`config.mk`:
```
export PLATFORM = asap7
export DESIGN_NAME = keypad_emulator_flat
export DESIGN_NICKNAME = d
export VERILOG_FILES = /design/src/rtl/keypad_req_if.sv /design/src/rtl/keypad_emulator.sv /design/src/flat_wrapper.sv
export SDC_FILE = /design/constraint.sdc
export NUM_CORES = 1
export LEC_CHECK = 0
export BUFFER_PORTS_ARGS = -buffer_cell BUFx3_ASAP7_75t_R
export CORE_MARGIN = 2
export CORE_UTILIZATION = 50
export CORNER = TC
export CTS_CLUSTER_DIAMETER = 30
export DETAILED_ROUTE_END_ITERATION = 8
export PLACE_DENSITY = 0.77
export SYNTH_ARGS = -nofsm -noshare
export SYNTH_HDL_FRONTEND = slang
export SYNTH_SLANG_ARGS = --single-unit
```
`constraint.sdc`:
```
# times in ps, capacitances in fF
create_clock -name clk -period 260 [get_ports clk]
set_input_delay 65 -clock clk [delete_from_list [all_inputs] [get_ports clk]]
set_output_delay 65 -clock clk [all_outputs]
set_load 2 [all_outputs]
```
`src/rtl/keypad_req_if.sv`:
```
// Press-request channel between a key sequencer and the keypad emulator.
// The sequencer drives the request; the emulator reports readiness and progress.
interface keypad_req_if;
  logic       req_valid;
  logic       req_ready;
  logic [1:0] req_row;
  logic [1:0] req_col;
  logic       busy;
  logic       done;

  modport master (
    output req_valid, req_row, req_col,
    input  req_ready, busy, done
  );

  modport slave (
    input  req_valid, req_row, req_col,
    output req_ready, busy, done
  );
endinterface

```
`src/rtl/keypad_emulator.sv`:
```
// 4x4 active-low matrix keypad model: presses one requested key with optional
// contact bounce, a hold time and a release gap, answering the column scan on row.
module keypad_emulator #(
  parameter int HOLD_CYCLES   = 64,
  parameter int GAP_CYCLES    = 32,
  parameter int BOUNCE_CYCLES = 8
) (
  input  logic            clk,
  input  logic            reset,
  input  logic [3:0]      col,
  output logic [3:0]      row,
  output logic            key_active,
  keypad_req_if.slave     req
);

  localparam int MAX_HG  = (HOLD_CYCLES > GAP_CYCLES) ? HOLD_CYCLES : GAP_CYCLES;
  localparam int MAX_CYC = (MAX_HG > BOUNCE_CYCLES) ? MAX_HG : BOUNCE_CYCLES;
  localparam int CNT_RAW = $clog2(MAX_CYC + 1);
  // The bounce pattern reads cnt[1], so the counter is never narrower than 2 bits.
  localparam int CNT_W   = (CNT_RAW < 2) ? 2 : CNT_RAW;

  localparam logic [CNT_W-1:0] HOLD_LAST   = CNT_W'(HOLD_CYCLES - 1);
  localparam logic [CNT_W-1:0] GAP_LAST    = CNT_W'(GAP_CYCLES - 1);
  localparam logic [CNT_W-1:0] BOUNCE_LAST = CNT_W'((BOUNCE_CYCLES > 0) ? BOUNCE_CYCLES - 1 : 0);

  typedef enum logic [2:0] {
    IDLE       = 3'd0,
    BOUNCE_IN  = 3'd1,
    HOLD       = 3'd2,
    BOUNCE_OUT = 3'd3,
    GAP        = 3'd4
  } state_t;

  state_t           state_q, state_d;
  logic [CNT_W-1:0] cnt_q, cnt_d;
  logic             contact_q, contact_d;
  logic [1:0]       key_r_q, key_r_d;
  logic [1:0]       key_c_q, key_c_d;
  logic             handshake;

  function automatic logic [CNT_W-1:0] sat_inc(input logic [CNT_W-1:0] v);
    return (&v) ? v : v + CNT_W'(1);
  endfunction

  // Bounce toggles every two cycles, starting closed on entry.
  function automatic logic contact_of(input state_t s, input logic [CNT_W-1:0] c);
    case (s)
      BOUNCE_IN, BOUNCE_OUT: return ~c[1];
      HOLD:                  return 1'b1;
      default:               return 1'b0;
    endcase
  endfunction

  assign handshake = req.req_valid && req.req_ready;

  always_comb begin
    state_d = state_q;
    key_r_d = key_r_q;
    key_c_d = key_c_q;
    case (state_q)
      IDLE: begin
        if (handshake) begin
          key_r_d = req.req_row;
          key_c_d = req.req_col;
          state_d = (BOUNCE_CYCLES == 0) ? HOLD : BOUNCE_IN;
        end
      end
      BOUNCE_IN:  if (cnt_q == BOUNCE_LAST) state_d = HOLD;
      HOLD:       if (cnt_q == HOLD_LAST)   state_d = (BOUNCE_CYCLES == 0) ? GAP : BOUNCE_OUT;
      BOUNCE_OUT: if (cnt_q == BOUNCE_LAST) state_d = GAP;
      GAP:        if (cnt_q == GAP_LAST)    state_d = IDLE;
      default:    state_d = IDLE;
    endcase
    cnt_d     = (state_d != state_q) ? '0 : sat_inc(cnt_q);
    contact_d = contact_of(state_d, cnt_d);
  end

  always_ff @(posedge clk or negedge reset) begin
    if (!reset) begin
      state_q   <= IDLE;
      cnt_q     <= '0;
      contact_q <= 1'b0;
      key_r_q   <= 2'd0;
      key_c_q   <= 2'd0;
    end else begin
      state_q   <= state_d;
      cnt_q     <= cnt_d;
      contact_q <= contact_d;
      key_r_q   <= key_r_d;
      key_c_q   <= key_c_d;
    end
  end

  assign req.req_ready = (state_q == IDLE);
  assign req.busy      = (state_q != IDLE);
  assign req.done      = (state_q == GAP) && (cnt_q == GAP_LAST);
  assign key_active    = contact_q;

  // Unregistered path from col so a scanner sees the key in the cycle it drives the column.
  always_comb begin
    row = 4'hF;
    for (int i = 0; i < 4; i++) begin
      if (contact_q && (2'(i) == key_r_q) && !col[key_c_q]) row[i] = 1'b0;
    end
  end

endmodule

```
`src/flat_wrapper.sv`:
```
// flat-port wrapper written by rule: the top's interface ports become plain ports
module keypad_emulator_flat 
#(
  parameter int HOLD_CYCLES   = 64,
  parameter int GAP_CYCLES    = 32,
  parameter int BOUNCE_CYCLES = 8
)
  (clk, reset, col, row, key_active, req_req_valid, req_req_row, req_req_col, req_req_ready, req_busy, req_done);
  keypad_req_if req_i ();
  input  logic clk;
  input  logic reset;
  input  logic [3:0] col;
  output logic [3:0] row;
  output logic key_active;
  input wire logic [$bits(req_i.req_valid)-1:0] req_req_valid;
  input wire logic [$bits(req_i.req_row)-1:0] req_req_row;
  input wire logic [$bits(req_i.req_col)-1:0] req_req_col;
  output wire logic [$bits(req_i.req_ready)-1:0] req_req_ready;
  output wire logic [$bits(req_i.busy)-1:0] req_busy;
  output wire logic [$bits(req_i.done)-1:0] req_done;
  assign req_i.req_valid = req_req_valid;
  assign req_i.req_row = req_req_row;
  assign req_i.req_col = req_req_col;
  assign req_req_ready = req_i.req_ready;
  assign req_busy = req_i.busy;
  assign req_done = req_i.done;
  keypad_emulator #(.HOLD_CYCLES(HOLD_CYCLES), .GAP_CYCLES(GAP_CYCLES), .BOUNCE_CYCLES(BOUNCE_CYCLES)) u_core (.clk(clk), .reset(reset), .col(col), .row(row), .key_active(key_active), .req(req_i));
endmodule
```
==> reports/results.tsv, run 1 <==
stage	metric	value	unit
run_status	run_status	complete, but fails checks	
run_status	failing_checks	negative setup slack	
timing	maxClockFrequency	3210	MHz
logic_synthesis	synth_area_leaders	DFFASRHQNx1_ASAP7_75t_R 41%, NAND2x1_ASAP7_75t_R 6.9%, AO21x1_ASAP7_75t_R 5.1%	
route	detail_route.wl_per_cell	1.49	microns
worst_setup_path	max_stage_delay	65	ps
worst_setup_path	cp_num_cells	5	
logic_synthesis	yosysSeqAreaShare	0.411	
timing	fin_skew	2.83	ps
worst_setup_path	crit_chain	OR3x2, OR2x2, NOR2x1, AND5x1, BUFx3	
clocking	cts_tree	built	
route	dr_wl_m3	135	microns
worst_setup_path	cp.buffers_inverters	1	
final_layout	antenna-diode-count	0	
logic_synthesis	postSynthRegisterBits	15	
final_layout	area_delta_synth_final	37.4	%
power	leakagePower	15.5	nW
global_routing	first_global_vias	1097	
worst_setup_path	timing.critical_path.from_type	register	
route	total_routed_length	281	microns
worst_setup_path	critical_path_peak_fanout	2	
die	chipHeight	9.26	microns
placed_design	place_congestion	0.532	
final_layout	n_fill_cell	145	
route	first_pass_iters	3	
timing	hold_violations	0	
final_layout	fin_nets	165	
timing	finalCritPeriodShare	1.20	
worst_setup_path	worst_r2r_endpoint	u_core.cnt_q[4]$_DFFE_PN0P_	
logic_synthesis	synthesis.area	13.9	sq um
placed_design	port-buffer-count	18	
power	vdd.ir_drop.worst	7870	uV
route	detailedRoute.firstIterationViolations	16	
logic_synthesis	post_synth_inst_count	100	
final_layout	final_core_utilization	0.755	
timing	fin_max_slew_vios	0	
clocking	cts-root-to-sink-buffers	2	
logic_synthesis	synth_area_per_cell	0.139	sq um
logic_synthesis	synthesis.yosys.warnings	1	
global_routing	gr-total-overflow	0	
timing	fin_ws	-51.1	ps
worst_setup_path	path_delay_family	simple AND/OR/NAND/NOR gates	
route	detail_route.drc_violations	0	
global_routing	grt_pass1_wl	464	microns
clocking	clkLatencyLatePin	43	ps
die	ioPinCount	19	
global_routing	largest_net_degree_at_the_start_of_global_routing	16	
timing	finalCriticalPeriod	311	ps
timing	setup_repair_after_global_routing_missed_its_margin	true	
worst_setup_path	worstPathArrival	246	ps
final_layout	area_used_by_multi_input_combinational_logic	7.29	sq um
route	routed_length_on_m2	99	microns
worst_hold_path	min-delay-path-class	in2async	
timing	number_of_endpoints_failing_setup_at_the_final_stage	5	
worst_setup_path	critical_path_start_end_classification	reg2out	
timing	slew-limit-headroom	0.782	
route	vias_per_cell	5.91	
timing	fin_worst_hold_slack	14.9	ps
worst_setup_path	worst_r2r_startpoint	u_core.cnt_q[3]$_DFFE_PN0P_	
route	detailroute.wirelength.m4	24	microns
die	rows	18	
die	core_region_area	25.2	sq um
logic_synthesis	cell_accounting_for_the_most_synthesized_area	DFFASRHQNx1_ASAP7_75t_R	
route	route.vias.total	1117	
route	antenna_violation_net_count_after_detailed_routing	0	
worst_setup_path	reg2regPathDepth	5	
clocking	cts.clk_slew.worst_paths	26	ps
global_routing	track_usage	0.0406	
clocking	cts_root_buf	BUFx2_ASAP7_75t_R	
worst_setup_path	cpMaxStageDelayCell	DFFASRHQNx1_ASAP7_75t_R	
run	drv.max_cap_violation_count	0	
placed_design	detailedPlacementHpwl	224	microns
worst_setup_path	required	195	ps
logic_synthesis	ys_types	29	
worst_setup_path	ff2ff_setup_slack	7	ps
die	die-width	9.26	microns
timing	tightestPinTransition	69.8	ps
clocking	cts_sinks	15	
logic_synthesis	synth_top_cell_area_share	0.411	
worst_setup_path	critical_path.endpoint_type	primary output	
clocking	cts-buffers-inserted	3	
final_layout	seq_area	5.69	sq um
die	design.die.area	85.8	sq um
clocking	ctsHtreeMaxLevel	1	
die	initial_utilization	0.550	
power	cellPowerDensity	19400	nW/um^2
final_layout	final_layout_size_suffix_gt1_frac	0.451	
[registers in the layout, indices dropped and copies added (netlist names)]
register,count
u_core.key_c_q,2
u_core.key_r_q,2
u_core.state_q,3
u_core.key_active,1
u_core.cnt_q,7
[per-stage QoR]
| step | setup slack (ps) | instance area (sq um) | setup TNS, ps | std cells | power [mW] |
|---|---|---|---|---|---|
| after CTS | -49.8 | 19.0 | -241 | 190 | 0.369 |
| after global routing | -58.0 | 19.0 | -287 | 189 | 0.385 |
| final | -51.1 | 19.0 | -239 | 189 | 0.370 |
| after floorplan | -12.1 | 14.5 | -15.0 | 114 | 0.256 |
| after global placement | 1.64 | 18.0 | 0 | 179 | 0.310 |
| after detailed placement | -1.93 | 18.0 | -2.90 | 179 | 0.313 |
[area by class of cell]
| type | instances | area share |
|---|---|---|
| Clock buffer | 4 | 0.0153 |
| Inverter | 11 | 0.0261 |
| Multi-Input combinational cell | 68 | 0.383 |
| Sequential cell | 15 | 0.299 |
| Tap cell | 36 | 0.0552 |
| Tie cell | 15 | 0.0345 |
| Timing Repair Buffer | 40 | 0.187 |
[cells in the mapped netlist (all sizes together)]
| cell type | count |
|---|---|
| AND5 | 1 |
| OR5 | 1 |
| AO221 | 1 |
| DFFASRHQN | 15 |
| OAI21 | 3 |
| INV | 11 |
| AND2 | 6 |
| BUF | 5 |
| NOR2 | 6 |
| OR2 | 2 |
| NAND2 | 11 |
| OR3 | 4 |
| AND3 | 5 |
| OA211 | 5 |
| AO21 | 8 |
| NOR3 | 2 |
| OA31 | 1 |
| TIEHI | 1 |
| AND4 | 4 |
| AOI221 | 1 |
| AOI211 | 1 |
| OR4 | 2 |
| XNOR2 | 1 |
| XOR2 | 1 |
| OA21 | 2 |
[worst max path at each step]
stage	from	end
floorplan	u_core.cnt_q[0]$_DFFE_PN0P_	req_done
global placement	col[0]	row[0]
detailed placement	col[1]	row[0]
CTS	u_core.cnt_q[0]$_DFFE_PN0P_	req_done
global route	u_core.key_c_q[1]$_DFFE_PN0P_	row[0]
finish	u_core.cnt_q[1]$_DFF_PN0_	req_done
[power breakdown]
group | internal (mW) | switching [mW] | total, mW
combinational | 0.125 | 0.0931 | 0.218
sequential | 0.0914 | 0.0229 | 0.114
clock | 0.0156 | 0.0215 | 0.0371
total | 0.232 | 0.137 | 0.370
[worst reg2reg max path: cells and delay by family (launching register included)]
kind	cells	stage delay, ps
AND/OR/NAND/NOR	3	101
flip-flops	1	89
buffers and inverters	1	24
AO/OA/AOI/OAI	1	39
[layout by cell type, fill, tap and decap left out, types with 2 or more instances in the layout]
cell type / instances
NOR2x1_ASAP7_75t_R: 6
AO21x1_ASAP7_75t_R: 8
AND2x2_ASAP7_75t_R: 5
NAND2x1_ASAP7_75t_R: 11
DFFASRHQNx1_ASAP7_75t_R: 15
OA211x2_ASAP7_75t_R: 5
BUFx2_ASAP7_75t_R: 4
NOR3x1_ASAP7_75t_R: 2
TIEHIx1_ASAP7_75t_R: 15
AND3x1_ASAP7_75t_R: 4
AND4x2_ASAP7_75t_R: 3
OR2x2_ASAP7_75t_R: 2
BUFx3_ASAP7_75t_R: 39
OA21x2_ASAP7_75t_R: 2
OAI21x1_ASAP7_75t_R: 3
INVx1_ASAP7_75t_R: 10
OR3x1_ASAP7_75t_R: 3
OR4x1_ASAP7_75t_R: 2
[repair_timing]
item / CTS / global route
setup buffers: 7 / 1
pin swaps: 2 / 4
hold buffers: 0 / 0
gates resized for setup: 1 / 3
endpoints found under the setup margin: 7 / 8
[routing by layer]
| metal | GRT usage | part of all wire | vias up |
|---|---|---|---|
| M5 | 0.0245 | 0.075 | 0 |
| M2 | 0.0771 | 0.35 | 607 |
| M1 | - | - | 435 |
| M4 | 0.0154 | 0.085 | 15 |
| M7 | 0 | 0 | - |
| M3 | 0.0816 | 0.48 | 60 |
| M6 | 0 | 0 | 0 |
[logic make-up (layout without fill, tap and decap cells)]
| logic type | after synthesis | in the layout | synth area share |
|---|---|---|---|
| AO/OA/AOI/OAI | 22 | 22 | 0.187 |
| other | 1 | 15 | 0.00316 |
| AND/OR/NAND/NOR | 44 | 44 | 0.303 |
| flip-flops | 15 | 15 | 0.411 |
| buffers and inverters | 16 | 55 | 0.0726 |
| XOR/XNOR | 2 | 2 | 0.0232 |
Note: power is estimated with default switching activity, not from simulation.
==> inputs of run 2 (changes only) <==
--- a/config.mk
+++ b/config.mk
@@ -12,6 +12,7 @@
 export CTS_CLUSTER_DIAMETER = 30
 export DETAILED_ROUTE_END_ITERATION = 8
 export PLACE_DENSITY = 0.77
+export SETUP_SLACK_MARGIN = 40.0
 export SYNTH_ARGS = -nofsm -noshare
 export SYNTH_HDL_FRONTEND = slang
 export SYNTH_SLANG_ARGS = --single-unit
==> run 2 against run 1 <==
Compared with the run above:
- the run still ends with negative setup slack unresolved
- worst hold slack improved by 0.97 ps
- non-clock buffer count increased by 5
- die area stayed put
- cell area up 3.6%
- clock-buffer cell count unchanged
- first-iteration DRC count increased by 63%
- highest routed layer unchanged
==> reports/results.tsv, run 2 (synthesized netlist as in run 1, its figures left out) <==
stage	metric	value	unit	change
run_status	run_status	complete, but fails checks		unchanged
run_status	failing_checks	negative setup slack		unchanged
power	total_switching_power	143	uW	was 137 uW
final_layout	final_cell_mix	40 x BUFx3_ASAP7_75t_R, 15 x DFFASRHQNx1_ASAP7_75t_R, 15 x TIEHIx1_ASAP7_75t_R		was 39 x BUFx3_ASAP7_75t_R, 15 x DFFASRHQNx1_ASAP7_75t_R, 15 x TIEHIx1_ASAP7_75t_R
timing	setup_repair_after_global_routing_missed_its_margin	true		unchanged
route	dr_wl_m3	162	microns	was 135 microns
clocking	cts_sinks	15		unchanged
placed_design	place_congestion	0.510		was 0.532
timing	fin_ws	-51.6	ps	was -51.1 ps
power	leakagePower	16.9	nW	was 15.5 nW
route	route.vias.total	1145		was 1117
final_layout	seq_area	5.69	sq um	unchanged
power	p_int	249	uW	was 232 uW
timing	hold_violations	0		unchanged
timing	fin_max_slew_vios	0		unchanged
worst_setup_path	worst_r2r_startpoint	u_core.cnt_q[0]$_DFFE_PN0P_		was u_core.cnt_q[3]$_DFFE_PN0P_
clocking	cts_root_buf	BUFx2_ASAP7_75t_R		unchanged
global_routing	largest_net_degree_at_the_start_of_global_routing	16		unchanged
power	portion_of_total_power_attributed_to_combinational_logic	0.623		was 0.590
die	initial_utilization	0.550		unchanged
power	share_clk_of_total_power	0.093		was 0.100
timing	finalCritPeriodShare	1.20		about the same
worst_setup_path	path_delay_family	simple AND/OR/NAND/NOR gates		unchanged
die	chipHeight	9.26	microns	unchanged
worst_setup_path	critical_path_peak_fanout	2		unchanged
final_layout	area_delta_synth_final	42.3	%	was 37.4%
run	drv.max_cap_violation_count	0		unchanged
worst_setup_path	critical_path.endpoint_type	primary output		unchanged
power	cellPowerDensity	19900	nW/um^2	was 19400 nW/um^2
worst_hold_path	min-delay-path-class	in2async		unchanged
die	rows	18		unchanged
die	design.die.area	85.8	sq um	unchanged
worst_setup_path	setup.worst_path.start	u_core.cnt_q[0]$_DFFE_PN0P_		was u_core.cnt_q[1]$_DFF_PN0_
final_layout	antenna-diode-count	0		unchanged
timing	number_of_endpoints_failing_setup_at_the_final_stage	11		was 5
timing	fin_worst_hold_slack	15.9	ps	was 14.9 ps
die	die-width	9.26	microns	unchanged
worst_setup_path	critPathCapture	req_done		unchanged
global_routing	gr-total-overflow	0		unchanged
route	routed_length_on_m2	95	microns	was 99 microns
worst_setup_path	cp_num_cells	5		unchanged
global_routing	track_usage	0.0420		was 0.0406
worst_setup_path	ff2ff_setup_slack	-5	ps	was 7 ps
worst_setup_path	timing.critical_path.from_type	register		unchanged
worst_setup_path	required	195	ps	about the same
worst_setup_path	worstPathArrival	247	ps	was 246 ps
timing	finalCriticalPeriod	312	ps	was 311 ps
worst_setup_path	reg2regPathDepth	6		was 5
final_layout	top_register	u_core.cnt_q		unchanged
route	total_routed_length	301	microns	was 281 microns
final_layout	n_fill_cell	127		was 145
timing	fin_skew	2.84	ps	was 2.83 ps
clocking	cts-hold-fix-buffers	0		unchanged
final_layout	largestRegisters	u_core.cnt_q (7), u_core.state_q (3)		unchanged
clocking	cts-root-to-sink-buffers	2		unchanged
worst_setup_path	cpMaxStageDelayCell	DFFASRHQNx1_ASAP7_75t_R		unchanged
route	first_pass_iters	2		was 3
worst_setup_path	crit_chain	OR3x2, OR2x2, NOR2x1, AND5x1, BUFx3		unchanged
clocking	cts-buffers-inserted	3		unchanged
clocking	clkLatencyLatePin	42	ps	was 43 ps
placed_design	pre_cts_ws	-1.51	ps	was -1.93 ps
final_layout	area_used_by_multi_input_combinational_logic	7.29	sq um	unchanged
power	switching_share	0.366		was 0.372
final_layout	largest_register_ffs	7		unchanged
worst_setup_path	cp.buffers_inverters	1		unchanged
timing	timing.setup.tns	-253	ps	was -239 ps
timing	maxClockFrequency	3210	MHz	about the same
final_layout	final_core_utilization	0.782		was 0.755
clocking	cts_tree	built		unchanged
die	core_region_area	25.2	sq um	unchanged
route	vias_per_cell	5.90		was 5.91
worst_setup_path	critical_path_start_end_classification	reg2out		unchanged
final_layout	fin_nets	170		was 165
die	ioPinCount	19		unchanged
global_routing	first_global_vias	1096		was 1097
timing	tightestPinTransition	53.1	ps	was 69.8 ps
final_layout	final_layout_size_suffix_gt1_frac	0.475		was 0.451
worst_setup_path	max_stage_delay	65	ps	about the same
route	antenna_violation_net_count_after_detailed_routing	0		unchanged
route	detailedRoute.firstIterationViolations	26		was 16
timing	slew-limit-headroom	0.834		was 0.782
power	vdd.ir_drop.worst	8850	uV	was 7870 uV
clocking	ctsHtreeMaxLevel	1		unchanged
placed_design	detailedPlacementHpwl	228	microns	was 224 microns
clocking	cts.clk_slew.worst_paths	26	ps	about the same
final_layout	layout_commonest_cell	BUFx3_ASAP7_75t_R		unchanged
placed_design	port-buffer-count	18		unchanged
worst_setup_path	worst_r2r_endpoint	u_core.cnt_q[0]$_DFFE_PN0P_		was u_core.cnt_q[4]$_DFFE_PN0P_
route	detail_route.wl_per_cell	1.55	microns	was 1.49 microns
power	power	392	uW	was 370 uW
global_routing	grt_pass1_wl	482	microns	was 464 microns
route	detailroute.wirelength.m4	26	microns	was 24 microns
route	detail_route.drc_violations	0		unchanged
power	p_seq_frac	0.284		was 0.309
==> run 2: cell types whose count changed in the layout (fill, tap and decap cells not counted), sizes merged <==
cell and change:
BUF +5
==> run 2: how the worst min path moves through the flow <==
stage          slack, ps  startpoint  depth (start not counted)                          end
2_1_floorplan         44       reset                          0  u_core.cnt_q[0]$_DFFE_PN0P_
3_5_place_dp          67       reset                          1  u_core.cnt_q[2]$_DFFE_PN0P_
5_1_grt               15       reset                          1  u_core.cnt_q[2]$_DFFE_PN0P_
6_report              16       reset                          1  u_core.cnt_q[2]$_DFFE_PN0P_
4_1_cts               16       reset                          1  u_core.cnt_q[2]$_DFFE_PN0P_
3_3_place_gp          67       reset                          1  u_core.cnt_q[2]$_DFFE_PN0P_
==> run 2: power groups by stage <==
stage          Clock (mW)  Combinational [mW]  Sequential (mW)
2_1_floorplan           0               0.135            0.121
3_3_place_gp            0               0.193            0.117
3_5_place_dp            0               0.195            0.118
4_1_cts            0.0372               0.230            0.111
5_1_grt            0.0387               0.255            0.113
6_report           0.0365               0.244            0.111
==> run 2: worst reg2reg max path, stage delays in order, from the launching register on <==
cell and delay (ps):
DFFASRHQNx1_ASAP7_75t_R 65, OR3x2_ASAP7_75t_R 41, BUFx3_ASAP7_75t_R 21, BUFx6f_ASAP7_75t_R 17, OR4x1_ASAP7_75t_R 40, AO221x2_ASAP7_75t_R 41, OA211x2_ASAP7_75t_R 40
==> run 2: per-layer routing <==
layer  part of all wire  GRT usage
M2                 0.32     0.0782
M6                    0          0
M3                 0.54     0.0942
M4                0.086     0.0121
M7                    0          0
M5                0.056     0.0174
==> run 2: per-stage QoR <==
stage | cell area, sq um | cells
6_report | 19.7 | 194
4_1_cts | 19.1 | 189
3_5_place_dp | 17.9 | 178
3_3_place_gp | 17.9 | 178
5_1_grt | 19.7 | 194
2_1_floorplan | 14.5 | 114
==> run 2: layout make-up <==
cell class	instances	area share
clock buffer	4	0.0148
timing repair buffer	45	0.214
sequential	15	0.288
inverter	11	0.0259
tap	36	0.0533
tie	15	0.0333
multi-input combinational	68	0.370
==> run 2: repair_timing <==
item	in CTS	in global routing
gates resized for setup	7	4
setup buffers	7	5
gates cloned	0	0
pin swaps	9	2
endpoints found under the setup margin	18	18
